[src/rtl/i2c_pkg.sv]
// Shared types and default constants for the I2C SCL/data-phase generator.
package i2c_pkg;

  typedef enum logic [1:0] {
    PH_LOW_A  = 2'd0,
    PH_LOW_B  = 2'd1,
    PH_HIGH_A = 2'd2,
    PH_HIGH_B = 2'd3
  } phase_t;

  localparam int unsigned DEF_DIVIDER = 5000;
  localparam int unsigned DEF_CBITS   = 15;
  localparam int unsigned DEF_TIMEOUT = 65535;
  localparam int unsigned DEF_TBITS   = 16;

endpackage

[src/rtl/i2c_stretch_timer.sv]
// Bounds a slave clock stretch: after TIMEOUT consecutive hold cycles it forces
// SCL release for the rest of HIGH_A and raises a sticky timeout flag.
module i2c_stretch_timer
  import i2c_pkg::*;
#(
  parameter int unsigned TIMEOUT = DEF_TIMEOUT,
  parameter int unsigned TBITS   = DEF_TBITS
) (
  input  logic clk,
  input  logic rst,
  input  logic hold,
  input  logic phase_is_high_a,
  output logic force_rel,
  output logic timeout
);

  localparam logic [TBITS-1:0] TIMER_LAST = TBITS'(TIMEOUT - 1);

  logic [TBITS-1:0] timer;

  // force_rel masks hold, so the timer is cleared on the cycle after it fires
  always_ff @(posedge clk) begin
    if (rst) begin
      timer     <= '0;
      force_rel <= 1'b0;
      timeout   <= 1'b0;
    end else begin
      if (hold) begin
        timer <= timer + TBITS'(1);
        if (timer == TIMER_LAST) begin
          force_rel <= 1'b1;
          timeout   <= 1'b1;
        end
      end else begin
        timer <= '0;
      end
      if (!phase_is_high_a) force_rel <= 1'b0;
    end
  end

endmodule

[src/rtl/i2c_scl_stretch_gen.sv]
// I2C master SCL quarter-phase generator with slave clock-stretch support.
// Optional stretch timeout enabled by defining I2C_STRETCH_TIMEOUT_EN.
module i2c_scl_stretch_gen
  import i2c_pkg::*;
#(
  parameter int unsigned DIVIDER = DEF_DIVIDER,
  parameter int unsigned CBITS   = DEF_CBITS,
  parameter int unsigned TIMEOUT = DEF_TIMEOUT,
  parameter int unsigned TBITS   = DEF_TBITS
) (
  input  logic       clk,
  input  logic       rst,
  input  logic       ena,
  input  logic       scl_in,
  output logic       scl_oe,
  output logic       data_clk,
  output logic [1:0] phase,
  output logic       switch_range,
  output logic       stretching,
  output logic       timeout
);

  localparam logic [CBITS-1:0] CNT_LAST = CBITS'(4 * DIVIDER - 1);
  localparam logic [CBITS-1:0] Q1_START = CBITS'(DIVIDER);
  localparam logic [CBITS-1:0] Q2_START = CBITS'(2 * DIVIDER);
  localparam logic [CBITS-1:0] Q3_START = CBITS'(3 * DIVIDER);

  logic             scl_meta;
  logic             scl_s;
  logic [CBITS-1:0] cnt;
  logic [CBITS-1:0] cnt_nxt;
  phase_t           phase_nxt;
  logic             hold;
  logic             force_rel;
  logic             phase_is_high_a;

  assign phase_is_high_a = (phase == PH_HIGH_A);

  // A slave may only stretch once the master has released SCL (HIGH_A)
  assign hold = phase_is_high_a && ena && !scl_s && !force_rel;

  // Next count and its quarter decode
  always_comb begin
    cnt_nxt   = cnt;
    phase_nxt = PH_LOW_A;
    if (!hold) begin
      cnt_nxt = (cnt == CNT_LAST) ? '0 : cnt + CBITS'(1);
    end
    if (cnt_nxt < Q1_START)      phase_nxt = PH_LOW_A;
    else if (cnt_nxt < Q2_START) phase_nxt = PH_LOW_B;
    else if (cnt_nxt < Q3_START) phase_nxt = PH_HIGH_A;
    else                         phase_nxt = PH_HIGH_B;
  end

  always_ff @(posedge clk) begin
    if (rst) begin
      scl_meta     <= 1'b1;
      scl_s        <= 1'b1;
      cnt          <= '0;
      phase        <= 2'(PH_LOW_A);
      data_clk     <= 1'b0;
      scl_oe       <= 1'b0;
      switch_range <= 1'b0;
      stretching   <= 1'b0;
    end else begin
      scl_meta     <= scl_in;
      scl_s        <= scl_meta;
      cnt          <= cnt_nxt;
      phase        <= 2'(phase_nxt);
      data_clk     <= (phase_nxt == PH_LOW_B) || (phase_nxt == PH_HIGH_A);
      scl_oe       <= ena && ((phase_nxt == PH_LOW_A) || (phase_nxt == PH_LOW_B));
      switch_range <= (phase_nxt == PH_HIGH_A);
      stretching   <= hold;
    end
  end

`ifdef I2C_STRETCH_TIMEOUT_EN
  i2c_stretch_timer #(
    .TIMEOUT (TIMEOUT),
    .TBITS   (TBITS)
  ) u_timer (
    .clk             (clk),
    .rst             (rst),
    .hold            (hold),
    .phase_is_high_a (phase_is_high_a),
    .force_rel       (force_rel),
    .timeout         (timeout)
  );
`else
  assign force_rel = 1'b0;
  assign timeout   = 1'b0;
`endif

endmodule

[config.mk]
export PLATFORM = asap7
export DESIGN_NAME = i2c_scl_stretch_gen
export DESIGN_NICKNAME = d
export VERILOG_FILES = /design/src/rtl/i2c_pkg.sv /design/src/rtl/i2c_stretch_timer.sv /design/src/rtl/i2c_scl_stretch_gen.sv
export SDC_FILE = /design/constraint.sdc
export NUM_CORES = 1
export LEC_CHECK = 0
export ABC_AREA = 1
export BUFFER_PORTS_ARGS = -buffer_cell BUFx2_ASAP7_75t_R
export CORE_MARGIN = 1
export CORE_UTILIZATION = 50
export CORNER = WC
export DETAILED_ROUTE_END_ITERATION = 10
export PLACE_DENSITY_LB_ADDON = 0.08
export SYNTH_ARGS = -nofsm -noshare
export SYNTH_HDL_FRONTEND = slang
export SYNTH_HIERARCHICAL = 1
export SYNTH_MINIMUM_KEEP_SIZE = 0
export SYNTH_SLANG_ARGS = --single-unit
[constraint.sdc]
# times in ps, capacitances in fF
create_clock -name clk -period 470 [get_ports clk]
set_clock_uncertainty 20 [all_clocks]
set_input_delay 47 -clock clk [delete_from_list [all_inputs] [get_ports clk]]
set_output_delay 47 -clock clk [all_outputs]
set_load 2 [all_outputs]
After elaboration in Yosys (flattened, before gate mapping)
Index checks and enable logic that the tools add are counted.

Register bits after elaboration: 23. Input port bits: 4. Output and inout port bits: 7. Logic and storage cells: 28.

Add/subtract/negate cells: 1. Magnitude comparators: 3. Equal/unequal tests: 4. Muxes and demuxes: 5. Reduce and logical (&&, ||, !) cells: 7.

Operator list (count): $lt A15 B14 Y1 const B (2); $mux W15 (2); $add A15 B1 Y15 const B (1); $eq A15 B15 Y1 const B (1); $lt A15 B13 Y1 const B (1); $eq A2 B2 Y1 const B (2); $mux W2 (2); $logic_and A1 B1 Y1 (3); $eq A2 B1 Y1 const B (1); $logic_not A2 Y1 (1); $logic_or A1 B1 Y1 (2); $logic_not A1 Y1 (1); $mux W1 (1).

Logic depth before layout (Yosys ltp)
Gate-level depths: netlist of run 1.

Word-level depth: 11. Depth in mapped cells: 13. Gate-level depth less buffers: 13.

Worst setup path after synthesis of run 1
OpenSTA, ideal clock, no wires.

Path kind: flip-flop to flip-flop. Start point: reg cnt[4]. End point: reg phase[0]. Library setup time: 29.9 ps. Arrival time: 438.3 ps. Required time: 420.1 ps. Slack: -18.2 ps. Stages on the path, launching flop included: 13. Path buffers: 0. Clock period less this slack: 488.2 ps. Cell sequence: DFFHQNx1 > INVx1 > NAND2x1 > NOR2x1 > NAND3x1 > NOR2x2 > INVx1 > OAI21x1 > NOR2x1 > NOR2x1 > NAND2x1 > OAI21x1 > AOI21x1.

Word-level cells in the longest chain between the ends: 7. Elaborated cells between the ends (all ways): 10. Those cells by class: add/sub: 1; order compare: 3; eq/ne: 1; mux: 5.

RTL lines: from (decl) (RTL line i2c_scl_stretch_gen.sv:30) `logic [CBITS-1:0] cnt;`; from (signal assigned) (RTL line i2c_scl_stretch_gen.sv:68) `cnt <= cnt_nxt;`; $add A15 B1 Y15 / $eq A15 B15 Y1 (equally long branches) (RTL line i2c_scl_stretch_gen.sv:47) `cnt_nxt = (cnt == CNT_LAST) ? '0 : cnt + CBITS'(1);`; $mux W15 (RTL line i2c_scl_stretch_gen.sv:47); $mux W15 (*) (RTL line i2c_scl_stretch_gen.sv:46) `if (!hold) begin`; $lt A15 B14 Y1 (RTL line i2c_scl_stretch_gen.sv:51) `else if (cnt_nxt < Q3_START) phase_nxt = PH_HIGH_A;`; $mux W1 (RTL line i2c_scl_stretch_gen.sv:51); $mux W2 (RTL line i2c_scl_stretch_gen.sv:50) `else if (cnt_nxt < Q2_START) phase_nxt = PH_LOW_B;`; $mux W2 (*) (RTL line i2c_scl_stretch_gen.sv:49) `if (cnt_nxt < Q1_START) phase_nxt = PH_LOW_A;`; to (signal assigned) (RTL line i2c_scl_stretch_gen.sv:60) `phase <= 2'(PH_LOW_A);`; to (signal assigned) (RTL line i2c_scl_stretch_gen.sv:69) `phase <= 2'(phase_nxt);`; to (decl) (RTL line i2c_scl_stretch_gen.sv:17) `output logic [1:0] phase,`.

Every way passes the cells marked *; elsewhere a longest branch is shown, timed or not. A chain may end at the register's enable or synchronous reset.

Worst setup path after layout of run 1
Start point: reg phase[1]. End point: reg phase[0].

Word-level cells in the longest chain between the ends: 8. Elaborated cells between the ends (all ways): 10. Those cells by class: order compare: 3; eq/ne: 1; mux: 4; reduce/logical: 2.

RTL lines: $eq A2 B2 Y1 (*) (RTL line i2c_scl_stretch_gen.sv:37) `assign phase_is_high_a = (phase == PH_HIGH_A);`; $logic_and A1 B1 Y1 (*) (2 in series) (RTL line i2c_scl_stretch_gen.sv:40) `assign hold = phase_is_high_a && ena && !scl_s && !force_rel;`; $mux W15 (*) (RTL line i2c_scl_stretch_gen.sv:46); $lt A15 B14 Y1 (RTL line i2c_scl_stretch_gen.sv:51); $mux W1 (RTL line i2c_scl_stretch_gen.sv:51); $mux W2 (RTL line i2c_scl_stretch_gen.sv:50); $mux W2 (*) (RTL line i2c_scl_stretch_gen.sv:49).

Marked as above.

==> impl_metrics.ini, run 1 <==
[final_layout]
area_growth_pct = 31.44
number_of_diodes_added_for_antenna_fixing = 0
drive_gt1_share_pct = 46.03
fin_nets = 307

[clock_tree]
clock_tree.htree_level_count = 1
clk_path_buf_depth = 2
cts_tree = built
clock-sinks = 23
numCtsBuffers = 3
clkTransAtPathRegs_ps = 63
insertion_delay_ps = 73
cts-root-buf = BUFx2_ASAP7_75t_R

[yosys]
yosys_warnings = 32
synth_top_cell_by_area = DFFHQNx1_ASAP7_75t_R
yosys.cell_count.top_type = NOR2x1_ASAP7_75t_R
synth_area_per_cell_um2 = 0.1189
synthesis.instances = 216
synth_ff_type = DFFHQNx1_ASAP7_75t_R
synth_largest_type_area_fraction_pct = 26.11
synth_seq_area_share_pct = 26.11
synthesis.nets = 220
ys_async_sr_fraction_pct = 0
postSynthRegisterBits = 23
netlist_area_um2 = 25.69
top_cells_by_area_in_the_synthesized_netlist = DFFHQNx1_ASAP7_75t_R 26%, NOR2x1_ASAP7_75t_R 11%, NAND2x1_ASAP7_75t_R 8.2%
post_synth_num_cell_types = 26
commonest_cells_in_the_synthesized_netlist = 33 x NOR2x1_ASAP7_75t_R, 31 x INVx1_ASAP7_75t_R, 24 x NAND2x1_ASAP7_75t_R, 23 x DFFHQNx1_ASAP7_75t_R

[sta]
final_hold_fails = 0
period_minus_slack_ps = 491.7
timing.final.crit_share_pct = 104.6
finalSetupTns_ps = -101.8
timing.hold.ws_ps = 7.445
max_frequency_mhz = 2034
worst_pin_slew_ps = 185.0
setup_viol = 6
postLayoutSetupSlackWorst_ps = -21.73
report.final.slew_viol_count = 0
relSlewSlack_pct = 42.18
rsz0062_at_grt = yes

[global_route]
number_of_global_route_vias_before_repair = 1913
globalRoute.totalOverflow = 0
track_usage_pct = 7.472
grt_first_pass_wirelength_um = 815
pin_count_of_the_biggest_net_entering_global_routing = 15

[detailed_routing]
drtAntennaViolNets = 0
drt_drc_violations_left = 0
vias = 1899
drt_total_wl_um = 478
wire_per_inst_um = 1.350
routed_via_count_divided_by_cell_count = 5.364
drt_first_pass_iters = 4
drt-initial-drc-count = 18

[outcome]
status = finished with violations
failed_checks = negative setup slack

[die]
i_o_pins = 11
rows = 26
initial_core_utilization_pct = 51.34
overall_die_area_um2 = 84.03
die_w_um = 9.167
die-height_um = 9.167
coreArea_um2 = 50.04

[power_and_ir_drop]
power.share.switching_pct = 23.66
proportion_of_power_drawn_by_combinational_gates_pct = 7.3
power_switching_mw = 0.01722
power.share.clock_pct = 28.7
power.static_leakage_nw = 501.2
power_frac_seq_pct = 64.0
ir_worst_vdd_uv = 746.6
power.internal_mw = 0.05505
power.density_cell_area_nw_per_um2 = 2155

[setup_path]
worst-endpoint-required_ps = 506
critical_path_class = register to register
crit_path_end_kind = register
crit_arrival_ps = 528
path_max_fanout = 3
crit_path_start_kind = register

[placed_design]
finalWeightedCongestion = 0.5541
buffer_ports.inserted = 9
dpl.hpwl_um = 405.8

[min_path]
holdCritPathClass = input port to register

[run]
maxCapViolations = 0
==> state kept, by name, summed over array words and instances, names as in the netlist <==
signal,cells
cnt,15
phase,2
data_clk,1
scl_meta,1
scl_oe,1
scl_s,1
stretching,1
switch_range,1
==> layout make-up <==
class | count | area (um2)
Inverter | 39 | 1.925
Sequential cell | 23 | 6.707
Tap cell | 52 | 1.516
Multi-Input combinational cell | 148 | 16.53
Clock buffer | 4 | 0.2916
Timing Repair Buffer | 87 | 6.751
Fill cell | 283 | 16.27
Tie cell | 1 | 0.04374
==> logic make-up after synthesis <==
kind of cell / synth area share (%)
XOR/XNOR: 2.497
AND/OR/NAND/NOR: 46.65
AO/OA/AOI/OAI: 14.98
buffers and inverters: 9.591
other: 0.1703
flip-flops: 26.11
==> per-stage QoR <==
step / instances / setup WS [ps] / total power [mW] / cell area [um2] / utilization (%)
finish: 354 / -21.73 / 0.07277 / 33.77 / 67.48
global route: 354 / -38.14 / 0.07463 / 33.77 / 67.48
CTS: 347 / -21.78 / 0.07277 / 33.23 / 66.40
detailed placement: 331 / -27.56 / 0.05317 / 31.89 / 63.72
global placement: 331 / -28.19 / 0.05310 / 31.89 / 63.72
floorplan: 216 / -15.50 / 0.05181 / 25.70 / -
==> routing by layer <==
metal	track usage, %	vias up	routed length, um
M2	14.60	994	173
M1	-	830	-
M7	0	-	0
M6	0	0	0
M5	1.852	0	10
M3	16.96	57	260
M4	2.299	18	33
==> cells in the final DEF (no fill, tap or decap) <==
| master | n |
|---|---|
| AND2x4_ASAP7_75t_R | 1 |
| AND2x2_ASAP7_75t_R | 12 |
| INVx1_ASAP7_75t_R | 28 |
| NOR2x1_ASAP7_75t_R | 32 |
| XOR2x2_ASAP7_75t_R | 4 |
| BUFx2_ASAP7_75t_R | 75 |
| INVx2_ASAP7_75t_R | 8 |
| NOR2x2_ASAP7_75t_R | 10 |
| INVx3_ASAP7_75t_R | 2 |
| TIELOx1_ASAP7_75t_R | 1 |
| AND3x1_ASAP7_75t_R | 7 |
| AO21x1_ASAP7_75t_R | 3 |
| AOI21x1_ASAP7_75t_R | 14 |
| OR3x1_ASAP7_75t_R | 1 |
| NOR3x1_ASAP7_75t_R | 6 |
| NAND2x2_ASAP7_75t_R | 8 |
| NAND3x1_ASAP7_75t_R | 8 |
| BUFx3_ASAP7_75t_R | 13 |
| INVx4_ASAP7_75t_R | 1 |
| NAND3x2_ASAP7_75t_R | 1 |
| AOI22x1_ASAP7_75t_R | 1 |
| NAND2x1_ASAP7_75t_R | 24 |
| BUFx6f_ASAP7_75t_R | 3 |
| OR2x2_ASAP7_75t_R | 1 |
| OAI21x1_ASAP7_75t_R | 14 |
| AOI211x1_ASAP7_75t_R | 1 |
| DFFHQNx1_ASAP7_75t_R | 23 |
==> what timing repair did <==
action	in CTS	in global routing
hold buffers	3	1
endpoints found under the setup margin	5	6
endpoints found under the hold margin	6	1
cloned	0	0
setup buffers	9	6
gates resized for setup	8	0
pin swaps	10	5
==> critical path, stage by stage, from the launching register on <==
cell and delay [ps]:
DFFHQNx1_ASAP7_75t_R 108, INVx4_ASAP7_75t_R 19, NAND2x2_ASAP7_75t_R 24, NOR2x2_ASAP7_75t_R 28
BUFx6f_ASAP7_75t_R 32, NOR3x1_ASAP7_75t_R 30, BUFx3_ASAP7_75t_R 37, AOI21x1_ASAP7_75t_R 20
NOR2x1_ASAP7_75t_R 35, NOR2x1_ASAP7_75t_R 34, NAND2x1_ASAP7_75t_R 24, OAI21x1_ASAP7_75t_R 27
AOI21x1_ASAP7_75t_R 34
==> power by group through the flow <==
stage | Clock, mW | Sequential [mW] | Combinational, mW
final | 0.0209 | 0.0466 | 0.00531
after global routing | 0.0224 | 0.0466 | 0.00558
after CTS | 0.0211 | 0.0466 | 0.00509
after detailed placement | 0 | 0.0485 | 0.00469
after global placement | 0 | 0.0485 | 0.00464
after floorplan | 0 | 0.0486 | 0.00325
==> worst paths after layout <==
kind                             from             endpoint  slack, ps  depth (start not counted)
setup / recovery  phase[1]$_SDFF_PP0_  phase[0]$_SDFF_PP0_        -22                         12
hold / removal                    rst  cnt[1]$_SDFFE_PP0N_          7                          4
setup reg to reg  phase[1]$_SDFF_PP0_  phase[0]$_SDFF_PP0_        -22                         12
hold reg to reg   scl_meta$_SDFF_PP1_     scl_s$_SDFF_PP1_         48                          1
No activity file was read; power rests on OpenSTA's default activity.
==> inputs of run 2 (changes only) <==
--- a/config.mk
+++ b/config.mk
@@ -5,11 +5,11 @@
 export SDC_FILE = /design/constraint.sdc
 export NUM_CORES = 1
 export LEC_CHECK = 0
-export ABC_AREA = 1
 export BUFFER_PORTS_ARGS = -buffer_cell BUFx2_ASAP7_75t_R
 export CORE_MARGIN = 1
 export CORE_UTILIZATION = 50
 export CORNER = WC
+export CTS_CLUSTER_DIAMETER = 15
 export DETAILED_ROUTE_END_ITERATION = 10
 export PLACE_DENSITY_LB_ADDON = 0.08
 export SYNTH_ARGS = -nofsm -noshare
==> run 2 against run 1 <==
  * The run still ends with negative setup slack unresolved
  * Non-clock buffer count down 21
  * Worst setup slack worse by 15 ps
  * Final cell count fell by 27%
  * Sequential share of layout area grew 5.6 points
  * Critical path depth decreased by 5
==> impl_metrics.ini, run 2 <==
[outcome]
status = finished with violations
failed_checks = negative setup slack

[setup_path]
cpMaxStageDelayCell = DFFHQNx1_ASAP7_75t_R
crit_path_start_kind = register
worst-endpoint-required_ps = 524
cp_num_buf_inv = 0
crit_arrival_ps = 560
crit_path_end_kind = register
max_stage_delay_ps = 112
critical_path_class = register to register
cell_by_cell_trace_of_the_critical_path = OR3x1 -> OR4x1 -> OA21x2 -> OR3x1 -> OA211x2 -> OA21x2 -> OA211x2
path_max_fanout = 4
critPathTopFamily = compound AO/OA/AOI/OAI gates

[global_route]
track_usage_pct = 7.156
pin_count_of_the_biggest_net_entering_global_routing = 16
grt_first_pass_wirelength_um = 633
number_of_global_route_vias_before_repair = 1433
globalRoute.totalOverflow = 0

[final_layout]
top_library_cells_by_usage_in_the_layout_fill_and_taps_aside = 66 x BUFx2_ASAP7_75t_R, 23 x DFFHQNx1_ASAP7_75t_R, 11 x INVx1_ASAP7_75t_R, 10 x OR3x1_ASAP7_75t_R, 10 x OA21x2_ASAP7_75t_R
area_growth_pct = 26.76
utilization_pct = 66.51
reg.largest.list = cnt x15, phase x2
fin_nets = 217
max_flop_register = cnt
final_common_cell = BUFx2_ASAP7_75t_R
number_of_diodes_added_for_antenna_fixing = 0
drive_gt1_share_pct = 57.55
largest_register_ffs = 15

[die]
die-height_um = 8.443
i_o_pins = 11
coreArea_um2 = 39.57
overall_die_area_um2 = 71.28
initial_core_utilization_pct = 52.47
rows = 23
die_w_um = 8.443

[yosys]
commonest_cells_in_the_synthesized_netlist = 23 x DFFHQNx1_ASAP7_75t_R, 11 x INVx1_ASAP7_75t_R, 11 x OR3x1_ASAP7_75t_R, 10 x OA21x2_ASAP7_75t_R
postSynthRegisterBits = 23
netlist_area_um2 = 20.76
synth_ff_type = DFFHQNx1_ASAP7_75t_R
yosys_warnings = 32
synth_seq_area_share_pct = 32.30
post_synth_num_cell_types = 39
synthesis.instances = 153
synth_area_per_cell_um2 = 0.1357
synthesis.nets = 157
ys_async_sr_fraction_pct = 0
synth_top_cell_by_area = DFFHQNx1_ASAP7_75t_R
synth_largest_type_area_fraction_pct = 32.30
yosys.cell_count.top_type = DFFHQNx1_ASAP7_75t_R
top_cells_by_area_in_the_synthesized_netlist = DFFHQNx1_ASAP7_75t_R 32%, NOR3x1_ASAP7_75t_R 5.4%, OA21x2_ASAP7_75t_R 4.9%

[detailed_routing]
drt_total_wl_um = 372
wire_per_inst_um = 1.442
routed_via_count_divided_by_cell_count = 5.919
m3RoutedLength_um = 187
drt_first_pass_iters = 2
m4WireLength_um = 28
detail_route.wirelength.m2_um = 145
drt_drc_violations_left = 0
top_layer = M5
vias = 1527
drt-initial-drc-count = 7
drtAntennaViolNets = 0

[placed_design]
placement.setup.worst_slack_ps = -39.29
dpl.hpwl_um = 285
finalWeightedCongestion = 0.5003
buffer_ports.inserted = 9

[clock_tree]
clkTransAtPathRegs_ps = 61
cts_tree = built
clk_path_buf_depth = 2
cts-root-buf = BUFx2_ASAP7_75t_R
insertion_delay_ps = 73
clock-sinks = 23
numCtsBuffers = 3
clock_tree.htree_level_count = 1

[sta]
final_hold_fails = 0
worst_pin_slew_ps = 72.95
report.final.slew_viol_count = 0
period_minus_slack_ps = 506.7
setup_viol = 5
timing.final.crit_share_pct = 107.8
rsz0062_at_grt = yes
postLayoutSetupSlackWorst_ps = -36.66
relSlewSlack_pct = 77.20
timing.hold.ws_ps = 5.405
max_frequency_mhz = 1974

[power_and_ir_drop]
ir_worst_vdd_uv = 1106
power.static_leakage_nw = 371.1
power.density_cell_area_nw_per_um2 = 2990
fin_total_pwr_mw = 0.07870

[min_path]
holdCritPathClass = input port to register

[run]
maxCapViolations = 0
-- run 2: changes by cell type after synthesis, moves of 7 or more --
cell / before / now
NAND2x1_ASAP7_75t_R: 24 / 5
OA21x2_ASAP7_75t_R: 0 / 10
NAND2x2_ASAP7_75t_R: 8 / 0
OR2x2_ASAP7_75t_R: 1 / 8
NOR2x1_ASAP7_75t_R: 33 / 8
INVx1_ASAP7_75t_R: 31 / 11
NOR2x2_ASAP7_75t_R: 9 / 0
OR3x1_ASAP7_75t_R: 1 / 11
AOI21x1_ASAP7_75t_R: 14 / 3
OAI21x1_ASAP7_75t_R: 14 / 2
-- run 2: cells by family after synthesis --
| group | Yosys count | share of synthesized area, % |
|---|---|---|
| AO/OA/AOI/OAI | 34 | 20.72 |
| XOR/XNOR | 6 | 4.705 |
| buffers and inverters | 24 | 8.778 |
| flip-flops | 23 | 32.30 |
| other | 1 | 0.2107 |
| AND/OR/NAND/NOR | 65 | 33.29 |
-- run 2: area by class of cell --
cell class                      count  area (um2)
Clock buffer                        4      0.4228
Fill cell                         213       13.25
Inverter                           13      0.6124
Multi-Input combinational cell    105       12.22
Sequential cell                    23       6.707
Tap cell                           46       1.341
Tie cell                            1     0.04374
Timing Repair Buffer               66       4.972
-- run 2: power by group --
group,switching [mW],leakage [nW],internal (mW)
clock network,0.0139,7.07,0.0122
registers,0.000361,60.4,0.0461
logic,0.00272,304,0.00304
total,0.0170,371,0.0613
-- run 2: routing by layer --
metal | up-vias | GRT usage [%]
M4 | 12 | 1.441
M5 | 0 | 2.583
M7 | - | 0
M1 | 641 | -
M2 | 810 | 16.07
M6 | 0 | 0
M3 | 64 | 14.64
-- run 2: tightest hold or removal path, stage by stage --
cell	delay [ps]
BUFx2_ASAP7_75t_R	23
BUFx2_ASAP7_75t_R	33
AND4x2_ASAP7_75t_R	27
-- run 2: final timing paths --
| kind | from | endpoint | slack [ps] | cells after the start |
|---|---|---|---|---|
| setup reg to reg | cnt[7]$_SDFF_PP0_ | switch_range$_SDFF_PP0_ | -37 | 7 |
| hold reg to reg | scl_meta$_SDFF_PP1_ | scl_s$_SDFF_PP1_ | 48 | 1 |
| setup / recovery | cnt[7]$_SDFF_PP0_ | switch_range$_SDFF_PP0_ | -37 | 7 |
| hold / removal | ena | scl_oe$_SDFF_PP0_ | 5 | 3 |
-- run 2: repair_timing --
action                     in CTS  in global routing
hold buffers                    4                  1
pin swaps                      23                  5
resized for setup               2                  1
gates cloned                    1                  0
setup buffers                   6                  1
setup endpoints to repair       6                  5
hold endpoints to repair        8                  1
-- run 2: stage by stage --
stage,cells,cell area [um2],setup TNS [ps]
6_report,258,26.32,-156.1
5_1_grt,258,26.32,-206.2
4_1_cts,256,26.16,-137.5
3_5_place_dp,241,24.90,-166.4
3_3_place_gp,241,24.90,-164.6
2_1_floorplan,153,20.76,-348.4
